**src/rtl/adc_result_fifo_if.sv**
```systemverilog
// Result-side bus of the ADC readout buffer: conversion capture in, valid/ready word stream out.
// valid/ready: a word transfers on a rising clk edge where data_valid_out and data_ready_in are both 1;
// while data_valid_out=1 and data_ready_in=0 the FIFO holds data_out and data_valid_out stable.
interface adc_result_fifo_if #(
  parameter int MATRIX_BITS = 10
);
  logic                   conv_finished_strobe_in;
  logic [MATRIX_BITS-1:0] result_in;
  logic                   data_valid_out;
  logic [MATRIX_BITS-1:0] data_out;
  logic                   data_ready_in;

  // master: the surrounding system (ADC controller plus consumer); slave: the FIFO.
  modport master (
    output conv_finished_strobe_in, result_in, data_ready_in,
    input  data_valid_out, data_out
  );

  modport slave (
    input  conv_finished_strobe_in, result_in, data_ready_in,
    output data_valid_out, data_out
  );
endinterface

```
**src/rtl/adc_result_fifo.sv**
```systemverilog
// First-word-fall-through buffer for SAR ADC results with fill level, sticky overflow,
// level-threshold interrupt and a count of accepted samples.
module adc_result_fifo #(
  parameter int MATRIX_BITS = 10,
  parameter int FIFO_DEPTH  = 8,
  localparam int AW         = $clog2(FIFO_DEPTH)
) (
  input  logic                 clk,
  input  logic                 rst,
  input  logic                 enable_in,
  adc_result_fifo_if.slave     bus,
  output logic [AW:0]          level_out,
  input  logic [AW:0]          threshold_in,
  output logic                 threshold_irq_out,
  output logic                 overflow_out,
  input  logic                 overflow_clear_in,
  output logic [15:0]          sample_count_out
);

  localparam logic [AW:0] FULL_LEVEL = (AW+1)'(FIFO_DEPTH);

  logic [MATRIX_BITS-1:0] mem [FIFO_DEPTH];
  logic [AW-1:0]          wr_ptr;
  logic [AW-1:0]          rd_ptr;
  logic [AW:0]            level;
  logic                   overflow;
  logic [15:0]            sample_count;

  logic push, pop, full, valid, accept, drop;

  assign push   = enable_in & bus.conv_finished_strobe_in;
  assign valid  = (level != '0);
  assign pop    = valid & bus.data_ready_in;
  assign full   = (level == FULL_LEVEL);
  // A pop frees the head slot in the same edge, so a push into a full FIFO still lands.
  assign accept = push & (~full | pop);
  assign drop   = push & full & ~pop;

  always_ff @(posedge clk or posedge rst) begin
    if (rst) begin
      wr_ptr       <= '0;
      rd_ptr       <= '0;
      level        <= '0;
      overflow     <= 1'b0;
      sample_count <= '0;
    end else begin
      if (accept) begin
        wr_ptr       <= wr_ptr + AW'(1);
        sample_count <= sample_count + 16'd1;
      end
      if (pop) begin
        rd_ptr <= rd_ptr + AW'(1);
      end
      if (accept && !pop) begin
        level <= level + (AW+1)'(1);
      end else if (pop && !accept) begin
        level <= level - (AW+1)'(1);
      end
      if (drop) begin
        overflow <= 1'b1;
      end else if (overflow_clear_in) begin
        overflow <= 1'b0;
      end
    end
  end

  // Storage cells are not reset; the pointers and level define what is live.
  always_ff @(posedge clk) begin
    if (accept) begin
      mem[wr_ptr] <= bus.result_in;
    end
  end

  assign bus.data_valid_out = valid;
  assign bus.data_out       = valid ? mem[rd_ptr] : '0;
  assign level_out          = level;
  assign overflow_out       = overflow;
  assign sample_count_out   = sample_count;
  assign threshold_irq_out  = (threshold_in != '0) && (level >= threshold_in);

endmodule
```
**src/flat_wrapper.sv**
```systemverilog
// flat-port wrapper written by rule: the top's interface ports become plain ports
module adc_result_fifo_flat 
#(
  parameter int MATRIX_BITS = 10,
  parameter int FIFO_DEPTH  = 8,
  localparam int AW         = $clog2(FIFO_DEPTH)
)
  (clk, rst, enable_in, level_out, threshold_in, threshold_irq_out, overflow_out, overflow_clear_in, sample_count_out, bus_conv_finished_strobe_in, bus_result_in, bus_data_ready_in, bus_data_valid_out, bus_data_out);
  adc_result_fifo_if #(.MATRIX_BITS(MATRIX_BITS)) bus_i ();
  input  logic clk;
  input  logic rst;
  input  logic enable_in;
  output logic [AW:0] level_out;
  input  logic [AW:0] threshold_in;
  output logic threshold_irq_out;
  output logic overflow_out;
  input  logic overflow_clear_in;
  output logic [15:0] sample_count_out;
  input wire logic [$bits(bus_i.conv_finished_strobe_in)-1:0] bus_conv_finished_strobe_in;
  input wire logic [$bits(bus_i.result_in)-1:0] bus_result_in;
  input wire logic [$bits(bus_i.data_ready_in)-1:0] bus_data_ready_in;
  output wire logic [$bits(bus_i.data_valid_out)-1:0] bus_data_valid_out;
  output wire logic [$bits(bus_i.data_out)-1:0] bus_data_out;
  assign bus_i.conv_finished_strobe_in = bus_conv_finished_strobe_in;
  assign bus_i.result_in = bus_result_in;
  assign bus_i.data_ready_in = bus_data_ready_in;
  assign bus_data_valid_out = bus_i.data_valid_out;
  assign bus_data_out = bus_i.data_out;
  adc_result_fifo #(.MATRIX_BITS(MATRIX_BITS), .FIFO_DEPTH(FIFO_DEPTH)) u_core (.clk(clk), .rst(rst), .enable_in(enable_in), .bus(bus_i), .level_out(level_out), .threshold_in(threshold_in), .threshold_irq_out(threshold_irq_out), .overflow_out(overflow_out), .overflow_clear_in(overflow_clear_in), .sample_count_out(sample_count_out));
endmodule
```
**config.mk**
```make
export PLATFORM = ihp-sg13g2
export DESIGN_NAME = adc_result_fifo_flat
export DESIGN_NICKNAME = d
export VERILOG_FILES = /design/src/rtl/adc_result_fifo_if.sv /design/src/rtl/adc_result_fifo.sv /design/src/flat_wrapper.sv
export SDC_FILE = /design/constraint.sdc
export NUM_CORES = 1
export LEC_CHECK = 0
export ABC_AREA = 1
export BUFFER_PORTS_ARGS = -buffer_cell sg13g2_buf_4
export CAP_MARGIN = 10
export CORE_MARGIN = 30
export CORE_UTILIZATION = 58
export CTS_CLUSTER_DIAMETER = 120
export DETAILED_ROUTE_END_ITERATION = 8
export HOLD_SLACK_MARGIN = 0.1
export PLACE_DENSITY_LB_ADDON = 0.08
export RECOVER_POWER = 100
export SETUP_SLACK_MARGIN = 0.05
export SYNTH_ARGS = -nofsm -noshare
export SYNTH_HDL_FRONTEND = slang
export SYNTH_SLANG_ARGS = --single-unit
```
**constraint.sdc**
```tcl
create_clock -name clk -period 1.3 [get_ports clk]
set_input_delay 0 -clock clk [delete_from_list [all_inputs] [get_ports clk]]
set_output_delay 0 -clock clk [all_outputs]
set_load 0.02 [all_outputs]
```
==> impl_metrics.csv, run 1 <==
group,metric,value,unit
clock_tree,cts_buffers,17,
timing,fmax,791,MHz
setup_path,critPathRequiredTime,1.52,ns
logic_synthesis,netlist.top_cell.by_area,"dfrbpq_1",
power_and_ir_drop,leakagePower,317,nW
drt,drt_iter0_drc,242,
timing,timing_hold_violations_final,0,
drt,drt_pre_antenna_iters,4,
final_layout,seq_area,0.00525,mm2
global_route,grt_pass1_vias,4418,
setup_path,startpoint_type,"flip-flop",
timing,relSlewSlack,90.7,%
final_layout,final_cell_mix,"nand2_1, dfrbpq_1, o21ai_1",
flow_run,maxCapViolCount,0,
global_route,antenna_found_initial,0,
place,port_buffers,52,
clock_tree,clkSinkCount,107,
die,ioPinCount,53,
die,die_x,186,um
drt,finalWirelength,18900,um
clock_tree,clk_latency,0.34,ns
drt,via_per_inst,5.66,
setup_path,cp_top_family,"simple AND/OR/NAND/NOR gates",
final_layout,layout.nets,808,
drt,vias,4477,
power_and_ir_drop,power_frac_seq,51.7,%
logic_synthesis,synth.distinct_cells,25,
timing,timing.final.max_slew_violations,0,
final_layout,multi_input_area,0.00363,mm2
clock_tree,htreeDepth,4,
setup_path,cp.buffers_inverters,0,
setup_path,crit_path_cell_trace,"nand2_2, nor2_2, nand4_1, nor3_2, nand3_1, nor3_2, nand3_1, nand2_1",
setup_path,cp_num_cells,8,
die,initial_core_util,59.1,%
power_and_ir_drop,irDropWorstVdd,0.0186,V
setup_path,crit_type,"flip-flop to flip-flop",
min_path,hold_path_class,"input port to flip-flop",
logic_synthesis,synth_top_cell_area_share,56.6,%
logic_synthesis,avgSynthCellArea,16.3,um2
die,row_count,33,
final_layout,final_common_cell,"nand2_1",
timing,setup_violations,0,
logic_synthesis,synthesis.area,0.00927,mm2
power_and_ir_drop,p_sw_share,27.8,%
global_route,track_usage,7.34,%
setup_path,ff2ff_path_depth,8,
power_and_ir_drop,p_per_area,1110,mW/mm2
setup_path,r2r_setup_slack,0.04,ns
global_route,grt_max_degree,17,
die,core-area,0.0157,mm2
timing,final.setup.worst_slack,0.0363,ns
setup_path,slowest_stage,"dfrbpq_2",
power_and_ir_drop,power.total,13.4,mW
clock_tree,cts.path.max_buffers,2,
final_layout,drive_gt1_share,17.7,%
timing,finalCritPeriodShare,97.2,%
global_route,grt-ovfl-total,0,
logic_synthesis,syn-instance-count,568,
final_layout,area_delta_synth_final,29.7,%
timing,max_slew.worst_pin.slew,0.232,ns
drt,route.detailed.drc,0,
setup_path,cpPeakStageDelay,0.20,ns
timing,drv_fanout,1,
outcome,outcome,"complete, but fails checks",
logic_synthesis,synth-seq-cells,107,
die,tap_cells,0,
logic_synthesis,ys_warn_count,1,
power_and_ir_drop,combPwrFrac,35.4,%
clock_tree,cts.clk_slew.worst_paths,0.04,ns
power_and_ir_drop,clockPowerShare,12.9,%
global_route,grt_pass1_wl,29300,um
place,place.gp.congestion,0.499,
logic_synthesis,seq_area_frac_synth,56.6,%
place,dpl.hpwl,14000,um
setup_path,arrival,1.49,ns
drt,ant_nets,0,
setup_path,cp_max_fo,3,
timing,clock_skew,0.00328,ns
min_path,whs_path_depth,4,
timing,min_period,1.26,ns
final_layout,antenna_cells,0,
power_and_ir_drop,p_switching,3.72,mW
clock_tree,clockRootBuffer,"buf_4",
place,dp_worst_setup_slack,-0.00641,ns
final_layout,utilization,76.6,%
die,die_h,186,um
setup_path,end_kind,"flip-flop",
outcome,violations,"max-fanout violations",
clock_tree,cts_tree,"done",
power_and_ir_drop,p_int,9.65,mW
drt,wire_per_inst,23.9,um
die,die_area,0.0347,mm2
final_layout,n_fill_cell,670,
timing,grt_setup_unrepaired,"yes",
logic_synthesis,synthTopCellsByArea,"dfrbpq_1, nand2_1, o21ai_1",
-- repair_timing --
action	in CTS	in global routing
pin swaps	5	24
setup endpoints to repair	28	85
setup buffers	14	21
hold buffers	15	0
hold endpoints to repair	91	0
gates resized for setup	36	62
cloned	0	0
-- state kept, by name, summed over array words and instances, names as in the netlist --
name                     flops
u_core.wr_ptr                3
u_core.level_out             4
u_core.overflow_out          1
u_core.rd_ptr                3
u_core.mem                  80
u_core.sample_count_out     16
-- kinds of logic (layout without fill, tap and decap cells) --
group | count (synthesis) | in the layout | synth area share (%)
flops | 107 | 107 | 56.6
other cells | 1 | 80 | 0.0783
xor+xnor | 18 | 18 | 2.82
buf+inv | 68 | 212 | 4.97
simple gates | 261 | 261 | 24.2
compound gates | 113 | 113 | 11.4
-- routing by layer --
| layer | vias up | wire, um | track usage, % |
|---|---|---|---|
| Metal5 | - | 0 | 0 |
| Metal4 | 0 | 693 | 0.116 |
| Metal3 | 124 | 7640 | 10.9 |
| Metal2 | 2018 | 10600 | 19.2 |
| Metal1 | 2335 | - | - |
-- area by class of cell --
type | instances | share of cell area (%)
clock buffer | 17 | 3.26
inverter | 37 | 2.04
timing repair buffer | 153 | 15.7
multi-input combinational | 392 | 30.2
clock inverter | 5 | 0.226
sequential | 107 | 43.7
tie | 80 | 4.83
-- worst min-delay path: stages --
cell and delay (ns):
buf_4 0.06, nand2b_1 0.06, o21ai_1 0.04, dlygate4sd3_1 0.38
-- power groups by stage --
| stage | logic, mW | registers [mW] | clock network (mW) |
|---|---|---|---|
| 2_1_floorplan | 2.40 | 6.83 | 0 |
| 3_3_place_gp | 3.77 | 6.88 | 0 |
| 3_5_place_dp | 3.89 | 6.93 | 0 |
| 4_1_cts | 4.21 | 6.89 | 1.75 |
| 5_1_grt | 5.20 | 7.01 | 1.86 |
| 6_report | 4.74 | 6.91 | 1.73 |
-- cells in the mapped netlist --
library cell	n
nand3b_1	1
dfrbpq_1	107
nor3_1	4
buf_1	21
buf_4	3
a21o_1	1
xnor2_1	14
a21oi_1	13
nor4_1	2
o21ai_1	85
nand2_1	110
and3_1	10
nand3_1	52
nand4_1	3
buf_2	7
a22oi_1	14
nor2b_1	4
nor2_1	15
xor2_1	4
nand2b_1	46
nand2_2	5
inv_1	37
nor2_2	4
nor3_2	5
tiehi	1
-- path summary, 6_finish.rpt --
kind / startpoint / endpoint
setup / recovery: u_core.sample_count_out[3] / u_core.sample_count_out[14]
hold / removal: overflow_clear_in / u_core.overflow_out
setup reg to reg: u_core.sample_count_out[3] / u_core.sample_count_out[14]
hold reg to reg: u_core.mem[1][2] / u_core.mem[1][2]
max in group asynchronous: rst / u_core.rd_ptr[0]
min in group asynchronous: rst / u_core.sample_count_out[4]
-- stage by stage --
stage | std cells | setup TNS, ns | hold WS, ns | area [um2]
finish | 791 | 0 | 0.247 | 12000
CTS | 771 | 0 | 0.227 | 11700
detailed placement | 720 | -0.00641 | 0.201 | 10800
global placement | 720 | 0 | 0.212 | 10800
floorplan | 647 | 0 | 0.124 | 9840
global route | 791 | -0.372 | 0.226 | 12000
(Power assumes the default switching activity.)
==> run 2, diff against run 1 <==
--- a/config.mk
+++ b/config.mk
@@ -16,4 +16,5 @@
 export PLACE_DENSITY_LB_ADDON = 0.08
 export RECOVER_POWER = 100
+export REMOVE_ABC_BUFFERS = 1
 export SETUP_SLACK_MARGIN = 0.05
 export SYNTH_ARGS = -nofsm -noshare
==> constraint.sdc (replaced) <==
create_clock -name clk -period 1.3 [get_ports clk]
set_input_delay 0.26 -clock clk [delete_from_list [all_inputs] [get_ports clk]]
set_output_delay 0.26 -clock clk [all_outputs]
set_load 0.02 [all_outputs]
==> run 2 against run 1 <==
- the run ends with max-fanout violations, negative setup slack unresolved
- die area did not move
- global-route usage fell by 0.35 points
- worst setup slack got worse by 0.21 ns
- final area barely moved
- combinational power rose by 3%
- maximum frequency fell by 14%
- clock power barely moved
- largest cell class unchanged
- highest routed layer unchanged
==> impl_metrics.csv, run 2 (synthesis gave the netlist of run 1 again) <==
group,metric,value,unit
setup_path,cpPeakStageDelay,0.21,ns
drt,via_per_inst,5.72,
timing,setup_violations,91,
clock_tree,cts.path.max_buffers,2,
clock_tree,clk_latency,0.34,ns
global_route,grt_pass1_vias,4337,
power_and_ir_drop,leakagePower,316,nW
timing,final.setup.worst_slack,-0.173,ns
global_route,grt_pass1_wl,27800,um
die,tap_cells,0,
place,dpl.hpwl,13700,um
clock_tree,cts_tree,"done",
timing,grt_setup_unrepaired,"yes",
clock_tree,hold_buffers,0,
drt,drt_pre_antenna_iters,4,
setup_path,startpoint_type,"flip-flop",
outcome,violations,"max-fanout violations, negative setup slack",
timing,timing.final.max_slew_violations,0,
place,place.gp.congestion,0.506,
timing,holdWs,0.124,ns
final_layout,final_common_cell,"nand2_1",
power_and_ir_drop,p_per_area,1120,mW/mm2
setup_path,crit_type,"flip-flop to output port",
final_layout,layout.nets,813,
global_route,grt_max_degree,17,
die,initial_core_util,59.1,%
power_and_ir_drop,power.total,13.5,mW
timing,max_slew.worst_pin.slew,0.229,ns
setup_path,critPathMostFrequentCell,"buf_8",
setup_path,cp_top_family,"buffers and inverters",
power_and_ir_drop,irDropWorstVdd,0.0240,V
die,ioPinCount,53,
drt,finalWirelength,19000,um
clock_tree,clkSinkCount,107,
final_layout,largest_reg_flops,80,
setup_path,crit_path_cell_trace,"inv_4, nor2_2, buf_2, buf_8, a22oi_1, nand3_1, and3_1, buf_8",
setup_path,ff2ff_path_depth,9,
place,port_buffers,52,
setup_path,end_kind,"output port",
setup_path,r2r_setup_slack,-0.10,ns
outcome,outcome,"complete, but fails checks",
final_layout,drive_gt1_share,18.6,%
setup_path,cp_num_cells,8,
setup_path,critPathRequiredTime,1.04,ns
setup_path,slowest_stage,"dfrbpq_2",
timing,min_period,1.47,ns
final_layout,antenna_cells,0,
setup_path,arrival,1.21,ns
clock_tree,htreeDepth,4,
global_route,antenna_found_initial,0,
setup_path,cp_max_fo,2,
place,dp.cells,734,
timing,finalCritPeriodShare,113,%
clock_tree,cts.clk_slew.worst_paths,0.04,ns
final_layout,regMostFlops,"u_core.mem",
die,die_x,186,um
die,die_area,0.0347,mm2
final_layout,stdcell_count,796,
drt,ant_nets,0,
final_layout,area_delta_synth_final,29.7,%
timing,relSlewSlack,90.9,%
timing,fmax,679,MHz
drt,wire_per_inst,23.9,um
die,die_h,186,um
timing,timing_hold_violations_final,0,
setup_path,cp.buffers_inverters,4,
timing,clock_skew,0.00460,ns
final_layout,final_cell_mix,"nand2_1, dfrbpq_1, o21ai_1",
clock_tree,clockRootBuffer,"buf_4",
clock_tree,cts_buffers,17,
drt,drt_iter0_drc,217,
die,core-area,0.0157,mm2
die,row_count,33,
global_route,grt-ovfl-total,0,
drt,vias,4552,
min_path,whs_path_depth,3,
flow_run,maxCapViolCount,0,
global_route,track_usage,6.99,%
min_path,hold_path_class,"input port to flip-flop",
place,dp_worst_setup_slack,-0.193,ns
drt,route.detailed.drc,0,
timing,drv_fanout,1,
run 2: per-layer routing:
layer | routed length [um] | track usage, %
Metal2 | 10300 | 17.9
Metal3 | 7970 | 10.8
Metal4 | 761 | 0
Metal5 | 0 | 0
run 2: layout make-up:
cell class              instances  area, um2
clock inverters                 5       27.2
flip-flops and latches        107       5260
tie cells                      80        581
repair buffers                158       1870
clock buffers                  17        392
multi-input cells             392       3650
inverters                      37        238
fillers                       667       3670
run 2: path summary, 6_finish.rpt:
check / from / to
max reg2reg: u_core.level_out[0] / u_core.mem[7][4]
max: u_core.rd_ptr[1] / bus_data_out[8]
max in group asynchronous: rst / u_core.wr_ptr[1]
min reg2reg: u_core.mem[5][0] / u_core.mem[5][0]
min: enable_in / u_core.overflow_out
min in group asynchronous: rst / u_core.overflow_out
run 2: metrics by stage:
stage	utilization, %	area (um2)	TNS [ns]
2_1_floorplan	-	9580	-11.97
4_1_cts	74.0	11600	-1.79
6_report	76.6	12000	-6.10
5_1_grt	76.6	12000	-16.28
3_5_place_dp	69.6	10900	-5.00
3_3_place_gp	69.6	10900	-3.22
run 2: what timing repair did:
item	in CTS	in global routing
setup buffers	10	33
endpoints found under the setup margin	52	85
pin swaps	9	26
gates resized for setup	45	75
run 2: power breakdown:
| group | total [mW] | internal [mW] | switching (mW) |
|---|---|---|---|
| clock | 1.71 | 0.941 | 0.773 |
| sequential | 6.89 | 6.36 | 0.529 |
| combinational | 4.87 | 2.46 | 2.41 |
run 2: worst register-to-register path, stage delays in order (launching register included):
cell      delay (ns)
dfrbpq_1        0.22
buf_4           0.11
nor3_1          0.05
nand2_1         0.05
nand2_1         0.10
buf_1           0.16
nor2_1          0.20
nand2_2         0.12
buf_2           0.15
o21ai_1         0.11
==> run 3, diff against run 2 <==
- RECOVER_POWER: 100 -> default
==> run 3 against run 2 <==
- the flow still finishes with violations (max-fanout violations, negative setup slack)
- routed wire length shrank 0.19%
- core utilization rose by 1.4 points
- critical path depth did not move
- power grew 1.3%
- critical endpoint unchanged
- highest routed layer is now Metal5
==> impl_metrics.csv, run 3 (synthesis gave the netlist of run 1 again) <==
group,metric,value,unit
setup_path,startpoint_type,"flip-flop",
setup_path,critPathRequiredTime,1.04,ns
final_layout,n_fill_cell,639,
power_and_ir_drop,leakagePower,311,nW
final_layout,regMostFlops,"u_core.mem",
place,port_buffers,52,
timing,timing.final.max_slew_violations,0,
setup_path,cp_max_fo,2,
timing,drv_fanout,1,
global_route,grt_max_degree,17,
place,dpl.hpwl,13700,um
die,die_x,186,um
power_and_ir_drop,p_switching,3.75,mW
setup_path,crit_path_cell_trace,"inv_4, nor2_2, buf_2, buf_8, a22oi_1, nand3_1, and3_1, buf_8",
power_and_ir_drop,p_int,9.89,mW
final_layout,antenna_cells,0,
global_route,grt_pass1_wl,27800,um
setup_path,crit_type,"flip-flop to output port",
min_path,hold_end,"u_core.overflow_out",
setup_path,arrival,1.22,ns
power_and_ir_drop,power.total,13.6,mW
die,tap_cells,0,
clock_tree,clk_latency,0.34,ns
drt,vias,4497,
clock_tree,clockRootBuffer,"buf_4",
global_route,grt-ovfl-total,0,
setup_path,reg2reg_to,"u_core.level_out[3]",
final_layout,area_delta_synth_final,32.0,%
flow_run,maxCapViolCount,0,
die,row_count,33,
min_path,whs_path_depth,3,
clock_tree,cts_tree,"done",
drt,drt_iter0_drc,226,
final_layout,layout.nets,813,
place,dp.cells,734,
drt,route.detailed.drc,0,
timing,relSlewSlack,90.7,%
drt,drt_pre_antenna_iters,4,
clock_tree,clkSinkCount,107,
setup_path,critPathMostFrequentCell,"buf_8",
timing,timing_hold_violations_final,0,
outcome,violations,"max-fanout violations, negative setup slack",
clock_tree,htreeDepth,4,
die,ioPinCount,53,
power_and_ir_drop,p_per_area,1120,mW/mm2
power_and_ir_drop,combPwrFrac,36.8,%
die,die_area,0.0347,mm2
final_layout,final_cell_mix,"nand2_1, dfrbpq_1, o21ai_1",
setup_path,r2r-start,"u_core.level_out[1]",
timing,finalCritPeriodShare,114,%
outcome,outcome,"complete, but fails checks",
setup_path,cpPeakStageDelay,0.21,ns
drt,finalWirelength,19000,um
timing,clock_skew,0.00507,ns
min_path,hold_path_class,"input port to flip-flop",
drt,via_per_inst,5.65,
timing,fmax,677,MHz
timing,grt_setup_unrepaired,"yes",
final_layout,stdcell_count,796,
setup_path,end_kind,"output port",
setup_path,cp.buffers_inverters,4,
die,core-area,0.0157,mm2
setup_path,r2r_setup_slack,-0.02,ns
die,die_h,186,um
final_layout,drive_gt1_share,22.5,%
clock_tree,cts_buffers,17,
global_route,grt_pass1_vias,4337,
timing,setup_violations,12,
clock_tree,cts.path.max_buffers,2,
power_and_ir_drop,p_sw_share,27.5,%
place,place.gp.congestion,0.506,
min_path,hp-start,"enable_in",
timing,max_slew.worst_pin.slew,0.233,ns
timing,min_period,1.48,ns
drt,wire_per_inst,23.9,um
final_layout,largest_reg_flops,80,
power_and_ir_drop,power_frac_seq,50.6,%
power_and_ir_drop,irDropWorstVdd,0.0240,V
global_route,antenna_found_initial,0,
setup_path,ff2ff_path_depth,13,
global_route,track_usage,6.99,%
setup_path,cp_top_family,"buffers and inverters",
timing,final.setup.worst_slack,-0.178,ns
setup_path,slowest_stage,"dfrbpq_2",
die,initial_core_util,59.1,%
drt,ant_nets,0,
power_and_ir_drop,clockPowerShare,12.6,%
clock_tree,cts.clk_slew.worst_paths,0.04,ns
## run 3: cell types whose count changed in the layout (fill, tap and decap cells not counted), moves of 3 or more
cell     change
buf_1       -21
buf_4       +19
nand2_1      -4
nand2_2      +4
buf_8        +3
## run 3: cell type report
cell class / count / area (um2) / area share (%)
sequential: 107 / 5260 / 43.0
multi-input combinational: 392 / 3690 / 30.1
timing repair buffer: 158 / 2050 / 16.8
tie: 80 / 581 / 4.74
clock buffer: 17 / 392 / 3.20
inverter: 37 / 238 / 1.94
clock inverter: 5 / 27.2 / 0.222
## run 3: routing by layer
metal / track usage, % / wire length [um] / vias to the layer above
Metal5: 0 / 7 / -
Metal4: 0 / 590 / 2
Metal3: 10.8 / 7870 / 112
Metal2: 17.9 / 10500 / 2043
Metal1: - / - / 2340
## run 3: worst max-delay path by stage
stage / cells past startpoint / endpoint / slack [ns] / start
6_report: 8 / bus_data_out[8] / -0.18 / u_core.rd_ptr[1]
5_1_grt: 8 / bus_data_out[8] / -0.27 / u_core.rd_ptr[1]
4_1_cts: 6 / bus_data_out[0] / -0.18 / u_core.rd_ptr[0]
3_5_place_dp: 9 / u_core.mem[1][6] / -0.19 / bus_conv_finished_strobe_in
3_3_place_gp: 9 / u_core.mem[1][1] / -0.17 / bus_conv_finished_strobe_in
2_1_floorplan: 6 / u_core.mem[1][0] / -0.30 / u_core.level_out[1]
## run 3: metrics by stage
stage               area, um2  hold WS, ns  setup TNS, ns  util (%)  setup WS, ns
floorplan                9580        0.266         -11.97         -        -0.303
global placement        10900        0.275          -3.22      69.6        -0.175
detailed placement      10900        0.281          -5.00      69.6        -0.193
CTS                     11600        0.118          -1.79      74.0        -0.183
global route            12200        0.102          -2.94      78.0        -0.274
finish                  12200        0.122          -1.71      78.0        -0.178
## run 3: worst reg2reg max path: stages (launching register included)
cell and delay (ns):
dfrbpq_2 0.21, buf_8 0.09, nor3_2 0.11, nand2_2 0.07, nand2_2 0.06, buf_8 0.08, nor2_2 0.05, nor2_2 0.09
inv_1 0.05, o21ai_1 0.08, nand2_1 0.11, nand2_2 0.06, nand3_1 0.09, nand2_2 0.05
## run 3: power by group through the flow
stage	combinational [mW]	sequential [mW]	clock [mW]
finish	5.02	6.91	1.72
global route	5.48	7.00	1.84
CTS	4.44	6.86	1.73
detailed placement	4.04	6.89	0
global placement	3.94	6.86	0
floorplan	2.23	6.90	0
## run 3: timing repair
action | 4_1_cts | 5_1_grt
endpoints found under the hold margin | 0 | 0
endpoints found under the setup margin | 52 | 85
hold buffers | 0 | 0
pin swaps | 9 | 26
gates resized for setup | 45 | 75
setup buffers | 10 | 33
